$ cat src/rtl/spi_rx_deser.sv
// SPI receive stage: synchronises spi_clk/spi_data into clk, assembles MSB-first bytes and
// queues them in a 2-entry FIFO. Define SPI_RX_OVR_CNT_EN to add the ovr_count drop counter.
module spi_rx_deser #(
    parameter int SYNC_STAGES  = 2,
    parameter int IDLE_TIMEOUT = 64
) (
    input  logic       clk,
    input  logic       reset,
    input  logic       spi_clk,
    input  logic       spi_data,
    output logic [7:0] rx_data,
    output logic       rx_valid,
    input  logic       rx_ready,
    output logic       overrun,
    input  logic       clr_ovr,
    output logic       frame_drop
`ifdef SPI_RX_OVR_CNT_EN
    ,
    output logic [7:0] ovr_count
`endif
);

    localparam logic [7:0] TIMEOUT_CNT = 8'(IDLE_TIMEOUT);

    logic [SYNC_STAGES-1:0] sclk_sync_q;
    logic [SYNC_STAGES-1:0] data_sync_q;
    logic                   sclk_dly_q;

    logic [7:0]      shift_q,      shift_d;
    logic [2:0]      bit_cnt_q,    bit_cnt_d;
    logic [7:0]      idle_cnt_q,   idle_cnt_d;
    logic [1:0][7:0] mem_q,        mem_d;
    logic            wr_ptr_q,     wr_ptr_d;
    logic            rd_ptr_q,     rd_ptr_d;
    logic [1:0]      count_q,      count_d;
    logic            overrun_q,    overrun_d;
    logic            frame_drop_q, frame_drop_d;

    logic       sclk_s;
    logic       data_s;
    logic       sclk_rise;
    logic       byte_done;
    logic       timeout;
    logic       pop;
    logic       full;
    logic       drop;
    logic       push_ok;
    logic [7:0] byte_new;

    // Both inputs travel through equal-depth chains, so data_s stays aligned with sclk_s.
    assign sclk_s    = sclk_sync_q[SYNC_STAGES-1];
    assign data_s    = data_sync_q[SYNC_STAGES-1];
    assign sclk_rise = sclk_s & ~sclk_dly_q;
    assign byte_new  = {shift_q[6:0], data_s};
    assign byte_done = sclk_rise && (bit_cnt_q == 3'd7);
    assign timeout   = !sclk_rise && (idle_cnt_q == TIMEOUT_CNT);

    // A full buffer still accepts a byte when the consumer pops in the same cycle.
    assign pop     = (count_q != 2'd0) && rx_ready;
    assign full    = (count_q == 2'd2);
    assign drop    = byte_done && full && !pop;
    assign push_ok = byte_done && !drop;

    always_comb begin
        // NOTE: every signal assigned here gets a default first, so no path can infer a latch.
        shift_d      = shift_q;
        bit_cnt_d    = bit_cnt_q;
        idle_cnt_d   = idle_cnt_q;
        mem_d        = mem_q;
        wr_ptr_d     = wr_ptr_q;
        rd_ptr_d     = rd_ptr_q;
        count_d      = count_q;
        overrun_d    = overrun_q;
        frame_drop_d = 1'b0;

        if (sclk_rise) begin
            shift_d   = byte_new;
            bit_cnt_d = bit_cnt_q + 3'd1;
        end else if (timeout) begin
            shift_d      = 8'h00;
            bit_cnt_d    = 3'd0;
            frame_drop_d = 1'b1;
        end

        if (sclk_rise || (bit_cnt_q == 3'd0)) begin
            idle_cnt_d = 8'h00;
        end else if (idle_cnt_q != 8'hFF) begin
            idle_cnt_d = idle_cnt_q + 8'd1;
        end

        if (push_ok) begin
            mem_d[wr_ptr_q] = byte_new;
            wr_ptr_d        = ~wr_ptr_q;
        end
        if (pop) begin
            rd_ptr_d = ~rd_ptr_q;
        end
        case ({push_ok, pop})
            2'b10:   count_d = count_q + 2'd1;
            2'b01:   count_d = count_q - 2'd1;
            default: count_d = count_q;
        endcase

        // A drop in the same cycle as clr_ovr keeps the flag set.
        if (drop) begin
            overrun_d = 1'b1;
        end else if (clr_ovr) begin
            overrun_d = 1'b0;
        end
    end

    // NOTE: sequential state uses non-blocking assignments so every flop samples pre-edge values.
    always_ff @(posedge clk or negedge reset) begin
        if (!reset) begin
            sclk_sync_q  <= '0;
            data_sync_q  <= '0;
            sclk_dly_q   <= 1'b0;
            shift_q      <= 8'h00;
            bit_cnt_q    <= 3'd0;
            idle_cnt_q   <= 8'h00;
            // NOTE: buffer storage is reset as well, so rx_data reads 8'h00 during reset.
            mem_q        <= '0;
            wr_ptr_q     <= 1'b0;
            rd_ptr_q     <= 1'b0;
            count_q      <= 2'd0;
            overrun_q    <= 1'b0;
            frame_drop_q <= 1'b0;
        end else begin
            sclk_sync_q  <= {sclk_sync_q[SYNC_STAGES-2:0], spi_clk};
            data_sync_q  <= {data_sync_q[SYNC_STAGES-2:0], spi_data};
            sclk_dly_q   <= sclk_s;
            shift_q      <= shift_d;
            bit_cnt_q    <= bit_cnt_d;
            idle_cnt_q   <= idle_cnt_d;
            mem_q        <= mem_d;
            wr_ptr_q     <= wr_ptr_d;
            rd_ptr_q     <= rd_ptr_d;
            count_q      <= count_d;
            overrun_q    <= overrun_d;
            frame_drop_q <= frame_drop_d;
        end
    end

    assign rx_data    = mem_q[rd_ptr_q];
    assign rx_valid   = (count_q != 2'd0);
    assign overrun    = overrun_q;
    assign frame_drop = frame_drop_q;

`ifdef SPI_RX_OVR_CNT_EN
    logic [7:0] ovr_cnt_q, ovr_cnt_d;

    always_comb begin
        if (clr_ovr) begin
            ovr_cnt_d = {7'd0, drop};
        end else if (drop && (ovr_cnt_q != 8'hFF)) begin
            ovr_cnt_d = ovr_cnt_q + 8'd1;
        end else begin
            ovr_cnt_d = ovr_cnt_q;
        end
    end

    always_ff @(posedge clk or negedge reset) begin
        if (!reset) begin
            ovr_cnt_q <= 8'h00;
        end else begin
            ovr_cnt_q <= ovr_cnt_d;
        end
    end

    assign ovr_count = ovr_cnt_q;
`endif

endmodule
$ cat config.mk
export PLATFORM = asap7
export DESIGN_NAME = spi_rx_deser
export DESIGN_NICKNAME = d
export VERILOG_FILES = /design/src/rtl/spi_rx_deser.sv
export SDC_FILE = /design/constraint.sdc
export NUM_CORES = 1
export LEC_CHECK = 0
export BUFFER_PORTS_ARGS = -buffer_cell BUFx4_ASAP7_75t_R
export CORE_MARGIN = 2.5
export CORE_UTILIZATION = 36
export CORNER = BC
export CTS_CLUSTER_DIAMETER = 40
export DETAILED_ROUTE_END_ITERATION = 7
export PLACE_DENSITY = 0.64
export SYNTH_ARGS = -nofsm -noshare
export SYNTH_HDL_FRONTEND = slang
export SYNTH_SLANG_ARGS = --single-unit
$ cat constraint.sdc
# times in ps, capacitances in fF
create_clock -name clk -period 380 [get_ports clk]
set_input_delay 76 -clock clk [delete_from_list [all_inputs] [get_ports clk]]
set_output_delay 76 -clock clk [all_outputs]
set_load 2 [all_outputs]
; ---- After elaboration in Yosys (flattened, before gate mapping)
; Cells that the tools add are included.
[op_classes]
mul = 0
div_mod_pow = 0
shifts = 0
n_reduce_logical = 17
muxes = 16
eq_ne = 6
add_sub_neg = 4
magnitude_cmp = 3
n_bitwise = 4
[op_table]
columns = cell, count
row1 = 8-bit 2-to-1 mux, 5
row2 = 16-bit bitwise mux, 1
row3 = 7-bit 2-to-1 mux, 2
row4 = 2-bit nonzero test, 5
row5 = "8-bit by 1-bit adder with 8-bit output, second input constant", 1
row6 = 8-bit demux with 1-bit select, 1
row7 = "8-bit by 7-bit equality test with 1-bit output, second input constant", 1
row8 = "8-bit != test, second input constant", 1
row9 = 1-bit logical AND, 7
row10 = 3-bit 2-to-1 mux, 2
row11 = "2-bit equality test, second input constant", 2
row12 = "1-bit by 2-bit < comparator with 1-bit output, second input constant", 2
row13 = 1-bit 2-to-1 mux, 4
row14 = 2-bit one-hot mux with 2 select lines, 1
row15 = "3-bit by 1-bit adder with 3-bit output, second input constant", 1
row16 = "3-bit equality test, second input constant", 1
row17 = 1-bit logical NOT, 3
row18 = 3-bit logical NOT, 1
row19 = 1-bit NOT, 3
row20 = "2-bit by 1-bit adder with 2-bit output, second input constant", 1
row21 = "2-bit by 1-bit equality test with 1-bit output, second input constant", 1
row22 = "2-bit by 1-bit subtractor with 2-bit output, second input constant", 1
row23 = 1-bit AND, 1
row24 = "1-bit greater-or-equal comparator, second input constant", 1
row25 = 1-bit logical OR, 1
[word_totals]
ff_bits = 45
mem_bits_ro = 0
latchBits = 0
ram_bits = 0
n_memories = 0
input_bits = 6

; ---- Logic depth before layout (Yosys ltp)
; Gate-level depths: netlist of the first run.
[logic_depth]
word_depth = 9
ltp_mapped = 6

; ---- Worst setup path after synthesis of the first run
; Ideal clock, no wire load.
[synth_path]
path_kind = register to output
start = register rd_ptr_q
end = output port rx_data[4]
arrival_ps = 114.5
slack_ps = 189.5
path_stages_with_launch = 5
path_cell_list = DFFASRHQNx1 -> BUFx2 -> BUFx2 -> NAND2x1 -> OA21x2
[synth_via]
elab_chain_len = 2
[synth_lines]
columns = item, line
row1 = from (decl), 34  ; logic rd_ptr_q, rd_ptr_d;
row2 = from (signal assigned), 137  ; rd_ptr_q <= rd_ptr_d;
row3 = 8-bit 2-to-1 mux (implied by the code) (2 in a row), 144  ; assign rx_data = mem_q[rd_ptr_q];
row4 = to (decl), 11  ; output logic [7:0] rx_data,
; No other way between the ends. The select of a mux whose other input is x is not followed.

; ---- Worst setup path after layout of the first run
[layout_path]
start = register rd_ptr_q
end = output port rx_data[7]
; The elaborated chain is that of the path after synthesis.

==> results.cfg, run 1 <==
[outcome]
status = finished, final reports clean

[critical_path]
critPathMaxFanout = 17
cp_data_required_time_ps = 304
critPathLaunchType = register
critPathKind = register to primary output
cpPeakStageDelay_ps = 88
cp-end-kind = primary output
worstPathArrival_ps = 195
crit_chain = NAND2x1, OA21x2, BUFx4
critical_path.slowest_cell = DFFASRHQNx1

[pwr]
ir_drop_mv = 3.21
leakage_nw = 18.0
power_density_mw_per_mm2 = 13300
total_power_uw = 488

[synth]
ys_ff_latch = 45
syn_area_per_cell_um2 = 0.161
ys.flop_type = DFFASRHQNx1
synth_top_cell_area_share_pct = 54.5
yosys_warnings = 1
synth_simple_gate_area_share_pct = 18.7
ys_seq_area_share_pct = 54.5
yosys.area.top_type = DFFASRHQNx1
synth_xor_area_share_pct = 1.02
synthTopCellsByArea = DFFASRHQNx1 54%, AOI21x1 6.0%, AND3x1 5.6%
synth_compound_area_share_pct = 20.2
synthesis.instances = 194
synth_area_um2 = 31.3
synth_adder_area_share_pct = 0
async_flop_share_pct = 100
synth_comb_area_leader = compound AO/OA/AOI/OAI gates
synth.distinct_cells = 29

[place]
post-dp-hpwl_um = 354
place_congestion = 0.498
dpl.cell_count = 312
placed_area_um2 = 36.1
io_buffers = 16

[clocking]
cts_sinks = 45
cts_setup_buffers = 0
clock_path_buffers = 2
ctsRootBufferMaster = BUFx2
numCtsBuffers = 5
cts_tree = done
insertion_delay_ps = 42
cts-htree-levels = 2
clk_pin_slew_ps = 33
hold_buffers = 0
cts_resized = 0

[flow_run]
drv_cap = 0

[timing]
final.setup_skew_ps = 4.65
hold_viol = 0
worst_pin_slew_ps = 110
drv_slew = 0
max_freq_ghz = 3.70
period_needed_ps = 271
final.setup.tns_ps = 0
grt_setup_unrepaired = false
period_share_pct = 71.2
setup_viol = 0
slew_headroom_pct = 65.5

[cells_and_area]
final_cells = 320
drive_gt1_share_pct = 22.4
diodes = 0
post-route-util_pct = 44.4
final_nets = 259
syn2layout_area_growth_pct = 17.3
fin_area_um2 = 36.7

[route]
avgRoutedWirePerCell_um = 1.48
vias_per_cell = 5.87
num_vias = 1877
drtIter0Drc = 26
antenna_left = 0
wirelength_um = 475
firstDrtPassIters = 3
drc_errors = 0

[floorplanning]
io-pin-count = 17
die_w_um = 14.3
fp-row-count = 33
die_h_um = 14.3
start_util_pct = 37.8
die-area_um2 = 205
coreArea_um2 = 82.8

[grt]
grt_start_max_net_pins = 46
grt_first_pass_wirelength_um = 818
grt_pass1_vias = 1739
track_usage_pct = 2.92
grt_remaining_overflow = 0

[min_path]
hold_path.class = register to register
## worst paths after layout
check                           cells after the start  slack [ps]                  endpoint                      from
worst max-delay path                                3         109                rx_data[7]      rd_ptr_q$_DFFE_PN0P_
worst min-delay path                                1          32  sclk_sync_q[1]$_DFF_PN0_  sclk_sync_q[0]$_DFF_PN0_
worst max register to register                      4         183    count_q[1]$_DFFE_PN0P_  bit_cnt_q[1]$_DFFE_PN0P_
worst min register to register                      1          32  sclk_sync_q[1]$_DFF_PN0_  sclk_sync_q[0]$_DFF_PN0_
max in group asynchronous                           1         304  bit_cnt_q[1]$_DFFE_PN0P_                     reset
min in group asynchronous                           1          36      mem_q[7]$_DFFE_PN0P_                     reset
## through the flow
step / hold slack (ps) / worst slack [ps]
CTS: 31.7 / 107
floorplan: 30.8 / 190
detailed placement: 31.3 / 159
global placement: 31.0 / 161
global route: 31.0 / 101
finish: 31.6 / 109
## area by class of cell
class                      instances  area [µm²]
fill                             439        46.0
clock buffer                       5       0.365
sequential                        45        17.1
tap                               66        1.92
multi-input combinational        117        12.5
inverter                          23        1.04
clock inverter                     3       0.262
tie                               45        1.97
timing repair buffer              16        1.63
## critical path, delay by kind of cell (launching register included)
kind / cells / cell delay, ps
compound gates: 1 / 18
simple gates: 1 / 24
buf+inv: 1 / 18
flops: 1 / 88
## cells in the mapped netlist, types with 2 or more instances
cell type and count:
OA31x2 2, DFFASRHQNx1 45, OR5x1 2, NOR2x1 4
BUFx3 3, OR2x2 2, OR3x1 6, AND3x1 20
AO21x1 2, BUFx2 4, NAND2x1 14, OAI22x1 8
OR4x1 5, INVx1 21, OAI21x1 5, OA21x2 13
NAND2x2 2, OA211x2 5, AND2x2 4, INVx2 2
AOI21x1 16, AND4x1 2
## routing by layer
layer / track usage [%] / routed length (µm) / up-vias
M7: 0 / 0 / -
M6: 0 / 0 / 0
M5: 0.714 / 9 / 0
M4: 1.14 / 27 / 13
M3: 5.66 / 236 / 54
M2: 6.69 / 201 / 1069
M1: - / - / 741
## power by group
group	total (mW)	switching [mW]	leakage, nW	internal, mW
Sequential	0.265	0.0588	5.21	0.206
Clock	0.0865	0.0627	0.413	0.0238
Combinational	0.136	0.0629	12.4	0.0734
## placed cells by master, fill, tap and decap left out
master,synthesis,final
AND2x2,4,4
AND3x1,20,20
AND4x1,2,2
AND4x2,1,1
AND5x1,1,1
AO21x1,2,2
AOI211x1,1,1
AOI21x1,16,16
BUFx2,4,5
BUFx4,0,16
DFFASRHQNx1,45,45
INVx1,21,21
INVx2,2,2
INVx3,0,1
INVx4,0,1
INVx5,0,1
NAND2x1,14,14
NAND2x2,2,2
NOR2x1,4,4
OA211x2,5,5
OA21x2,13,13
OA31x2,2,2
OAI21x1,5,5
OAI22x1,8,8
OR2x2,2,2
OR3x1,6,6
OR4x1,5,5
OR5x1,2,2
TIEHIx1,1,45
XNOR2x2,1,1
XOR2x2,1,1
## state kept, by name (all words and copies together), names as in the netlist
| register | cells |
|---|---|
| mem_q | 16 |
| idle_cnt_q | 8 |
| shift_q | 7 |
| bit_cnt_q | 3 |
| count_q | 2 |
| data_sync_q | 2 |
| sclk_sync_q | 2 |
| frame_drop | 1 |
| overrun | 1 |
| rd_ptr_q | 1 |
| sclk_dly_q | 1 |
| wr_ptr_q | 1 |
## cells by family (layout without fill, tap and decap cells)
logic type / count (synthesis) / after routing
xor+xnor: 2 / 2
compound gates: 52 / 52
buf+inv: 31 / 47
flops: 45 / 45
simple gates: 63 / 63
other cells: 1 / 45
No activity file was read; power rests on OpenSTA's default activity.
==> inputs of run 2 (changes only) <==
Clock period 380 ps to 250 ps, I/O delays scaled along.
==> run 2 against run 1 <==
Routed wire length is 2.5% higher; sequential share of layout area is 0.20 points lower; first-iteration DRC count grew to 3.8 times the previous value; clock-buffer cell count is 1 higher; largest cell class unchanged; largest power group unchanged.
==> results.cfg, run 2 (synthesis gave the netlist of run 1 again) <==
[timing]
worst_pin_slew_ps = 93.0
setup_slack_ps = 32.7
max_freq_ghz = 4.60
final.setup_skew_ps = 4.67
hold_viol = 0
period_share_pct = 86.9
grt_setup_unrepaired = false
setup_viol = 0
holdWs_ps = 9.08
drv_slew = 0
final.setup.tns_ps = 0
slew_headroom_pct = 70.9
period_needed_ps = 217

[critical_path]
critPathKind = register to primary output
cp_data_required_time_ps = 200
critPathLaunchType = register
critPathMaxFanout = 17
worstPathArrival_ps = 167
cp-end-kind = primary output
rrSetupSlack_ps = 57

[grt]
grt_remaining_overflow = 0
grt_first_pass_wirelength_um = 821
grt_pass1_vias = 1704
grt_start_max_net_pins = 46
track_usage_pct = 2.95

[place]
io_buffers = 16
place_congestion = 0.506
place_ws_ps = 64.3
dpl.cell_count = 313
post-dp-hpwl_um = 362

[route]
drtIter0Drc = 98
avgRoutedWirePerCell_um = 1.52
firstDrtPassIters = 2
dr_wl_m4_um = 26
antenna_left = 0
drc_errors = 0
wl_m2_um = 212
vias_per_cell = 5.92
dr_wl_m3_um = 239
num_vias = 1899
wirelength_um = 487

[clocking]
cts-htree-levels = 2
numCtsBuffers = 5
cts_resized = 0
clk_pin_slew_ps = 33
ctsRootBufferMaster = BUFx2
cts_sinks = 45
cts_setup_buffers = 0
hold_buffers = 0
cts_tree = done
insertion_delay_ps = 42
clock_path_buffers = 2

[cells_and_area]
final_nets = 260
largest_register_ffs = 16
drive_gt1_share_pct = 22.7
diodes = 0
syn2layout_area_growth_pct = 17.8
final_cell_mix = 45 x DFFASRHQNx1, 45 x TIEHIx1, 21 x INVx1, 20 x AND3x1
reg_top3 = mem_q (16), idle_cnt_q (8), shift_q (7)
final_cells = 321
regMostFlops = mem_q

[pwr]
ir_drop_mv = 4.64
leakage_nw = 18.2
total_power_uw = 757
power_density_mw_per_mm2 = 20500

[floorplanning]
io-pin-count = 17
die_h_um = 14.3
start_util_pct = 37.8
die-area_um2 = 205
die_w_um = 14.3
fp-row-count = 33
coreArea_um2 = 82.8

[flow_run]
drv_cap = 0

[min_path]
hold_path.class = input pin to register

[outcome]
status = finished, final reports clean
-- run 2: path summary, 6_finish.rpt --
kind,from,endpoint,depth (start not counted)
min in group asynchronous,reset,mem_q[6]$_DFFE_PN0P_,1
hold / removal,spi_clk,sclk_sync_q[0]$_DFF_PN0_,1
max in group asynchronous,reset,idle_cnt_q[3]$_DFFE_PN0P_,1
setup reg to reg,bit_cnt_q[1]$_DFFE_PN0P_,count_q[1]$_DFFE_PN0P_,4
setup / recovery,rd_ptr_q$_DFFE_PN0P_,rx_data[7],4
hold reg to reg,sclk_sync_q[0]$_DFF_PN0_,sclk_sync_q[1]$_DFF_PN0_,1
-- run 2: layer usage --
layer | global-route usage, % | share of wire [%]
M2 | 6.95 | 44
M3 | 5.59 | 49
M4 | 1.10 | 5.3
M5 | 0.675 | 1.6
M6 | 0 | 0
M7 | 0 | 0
-- run 2: cell type report --
cell class	count	area, µm²
multi-input combinational	117	12.5
timing repair buffer	17	1.72
tap	66	1.92
inverter	23	1.04
clock inverter	2	0.160
tie	45	1.97
clock buffer	6	0.539
sequential	45	17.1
fill	458	45.9
-- run 2: where the power goes --
group          internal [mW]  total [mW]  switching, mW
registers              0.314       0.386         0.0720
logic                  0.115       0.229          0.114
clock network         0.0504       0.142         0.0915
total                  0.479       0.757          0.278
-- run 2: critical path: stages (launching register included) --
cell and delay, ps:
DFFASRHQNx1 43, BUFx3 26, NAND2x1 16, OA21x2 17, BUFx4 18
-- run 2: through the flow --
stage | util (%) | area (µm²)
2_1_floorplan | - | 33.2
3_3_place_gp | 43.7 | 36.2
3_5_place_dp | 43.7 | 36.2
4_1_cts | 44.6 | 36.9
5_1_grt | 44.6 | 36.9
6_report | 44.6 | 36.9
==> inputs of run 3 (changes only) <==
==> constraint.sdc (replaced) <==
# times in ps, capacitances in fF
create_clock -name clk -period 250 [get_ports clk]
set_input_delay 62.5 -clock clk [delete_from_list [all_inputs] [get_ports clk]]
set_output_delay 62.5 -clock clk [all_outputs]
set_load 2 [all_outputs]
==> run 3 against run 2 <==
Register-to-register slack about the same; first-iteration DRC count shrank 54%; clock power hardly changed; combinational power hardly changed; global-route usage hardly changed; critical path depth unchanged; routed wire length down 0.62%; setup slack worse by 9.4 ps; largest cell class unchanged; flip-flop and latch count stayed put.
==> results.cfg, run 3 (synthesis gave the netlist of run 1 again) <==
[floorplanning]
start_util_pct = 37.8
die_h_um = 14.3
die-area_um2 = 205
die_w_um = 14.3
fp-row-count = 33
io-pin-count = 17
coreArea_um2 = 82.8

[cells_and_area]
diodes = 0
final_cell_mix = 45 x DFFASRHQNx1, 45 x TIEHIx1, 21 x INVx1, 20 x AND3x1
largest_register_ffs = 16
post-route-util_pct = 44.6
final_nets = 260
reg_top3 = mem_q (16), idle_cnt_q (8), shift_q (7)
syn2layout_area_growth_pct = 17.7
drive_gt1_share_pct = 22.7
regMostFlops = mem_q

[critical_path]
crit_buf_inv = 2
critPathMaxFanout = 17
cpPeakStageDelay_ps = 43
cpLargestDelayFamily = buffers and inverters
critical_path.slowest_cell = DFFASRHQNx1
startpoint = rd_ptr_q$_DFFE_PN0P_
critPathLaunchType = register
critPathKind = register to primary output
cp-end-kind = primary output
crit_chain = BUFx3, NAND2x1, OA21x2, BUFx4
cp_data_required_time_ps = 188
r2r-start = bit_cnt_q[1]$_DFFE_PN0P_
worstPathArrival_ps = 164

[route]
avgRoutedWirePerCell_um = 1.51
vias_per_cell = 5.89
wirelength_um = 484
num_vias = 1892
drtIter0Drc = 45
antenna_left = 0
firstDrtPassIters = 2
drc_errors = 0

[clocking]
clk_pin_slew_ps = 29
cts_setup_buffers = 0
cts_sinks = 45
insertion_delay_ps = 40
numCtsBuffers = 5
cts_tree = done
cts-htree-levels = 2
cts_resized = 0
hold_buffers = 0
ctsRootBufferMaster = BUFx2
clock_path_buffers = 2

[min_path]
min_from = spi_clk
hold_path.class = input pin to register

[timing]
hold_viol = 0
final.setup.tns_ps = 0
period_share_pct = 90.7
max_freq_ghz = 4.41
worst_pin_slew_ps = 103
slew_headroom_pct = 67.9
grt_setup_unrepaired = false
period_needed_ps = 227
final.setup_skew_ps = 3.91
setup_viol = 0
drv_slew = 0

[outcome]
status = finished, final reports clean

[grt]
grt_pass1_vias = 1729
track_usage_pct = 2.94
grt_first_pass_wirelength_um = 819
grt_remaining_overflow = 0
grt_start_max_net_pins = 46

[pwr]
power_density_mw_per_mm2 = 20400
leakage_nw = 18.1
ir_drop_mv = 5.08

[place]
io_buffers = 16
post-dp-hpwl_um = 358
place_congestion = 0.518

[flow_run]
drv_cap = 0
run 3: changes by cell type in the layout (fill, tap and decap cells not counted), sizes merged:
cell and delta:
INV -1, BUF +1
run 3: final timing paths:
kind | to | slack, ps | cells after the start
worst min-delay path | sclk_sync_q[0]$_DFF_PN0_ | 23 | 1
worst max register to register | count_q[1]$_DFFE_PN0P_ | 56 | 4
worst min register to register | sclk_sync_q[1]$_DFF_PN0_ | 31 | 1
max in group asynchronous | count_q[0]$_DFFE_PN0P_ | 191 | 1
min in group asynchronous | mem_q[7]$_DFFE_PN0P_ | 25 | 1
worst max-delay path | rx_data[7] | 23 | 4
run 3: cell type report:
| class | instances | area, µm² |
|---|---|---|
| clock buffer | 7 | 0.612 |
| clock inverter | 1 | 0.0729 |
| fill | 444 | 45.9 |
| inverter | 23 | 1.04 |
| multi-input combinational | 117 | 12.5 |
| sequential | 45 | 17.1 |
| tap | 66 | 1.92 |
| tie | 45 | 1.97 |
| timing repair buffer | 17 | 1.72 |
run 3: report_power, final:
group          internal (mW)  switching, mW
clock                 0.0525         0.0862
combinational          0.115          0.115
sequential             0.314         0.0718
run 3: metrics by stage:
step	setup WS, ps	std cells	hold WS [ps]	total power, mW	area [µm²]
after detailed placement	63.5	313	31.3	0.626	36.2
after global placement	65.5	313	30.9	0.623	36.2
after global routing	16.4	321	19.7	0.785	36.9
final	23.2	321	22.6	0.754	36.9
after floorplan	73.0	238	30.8	0.578	33.2
after CTS	22.4	321	22.2	0.761	36.9
run 3: per-layer routing:
metal  global-route usage (%)  up-vias  wire length (µm)
M3                       5.60       75               232
M1                          -      743                 -
M6                          0        0                 0
M5                      0.753        0                11
M4                       1.14       11                27
M2                       6.79     1063               213
M7                          0        -                 0
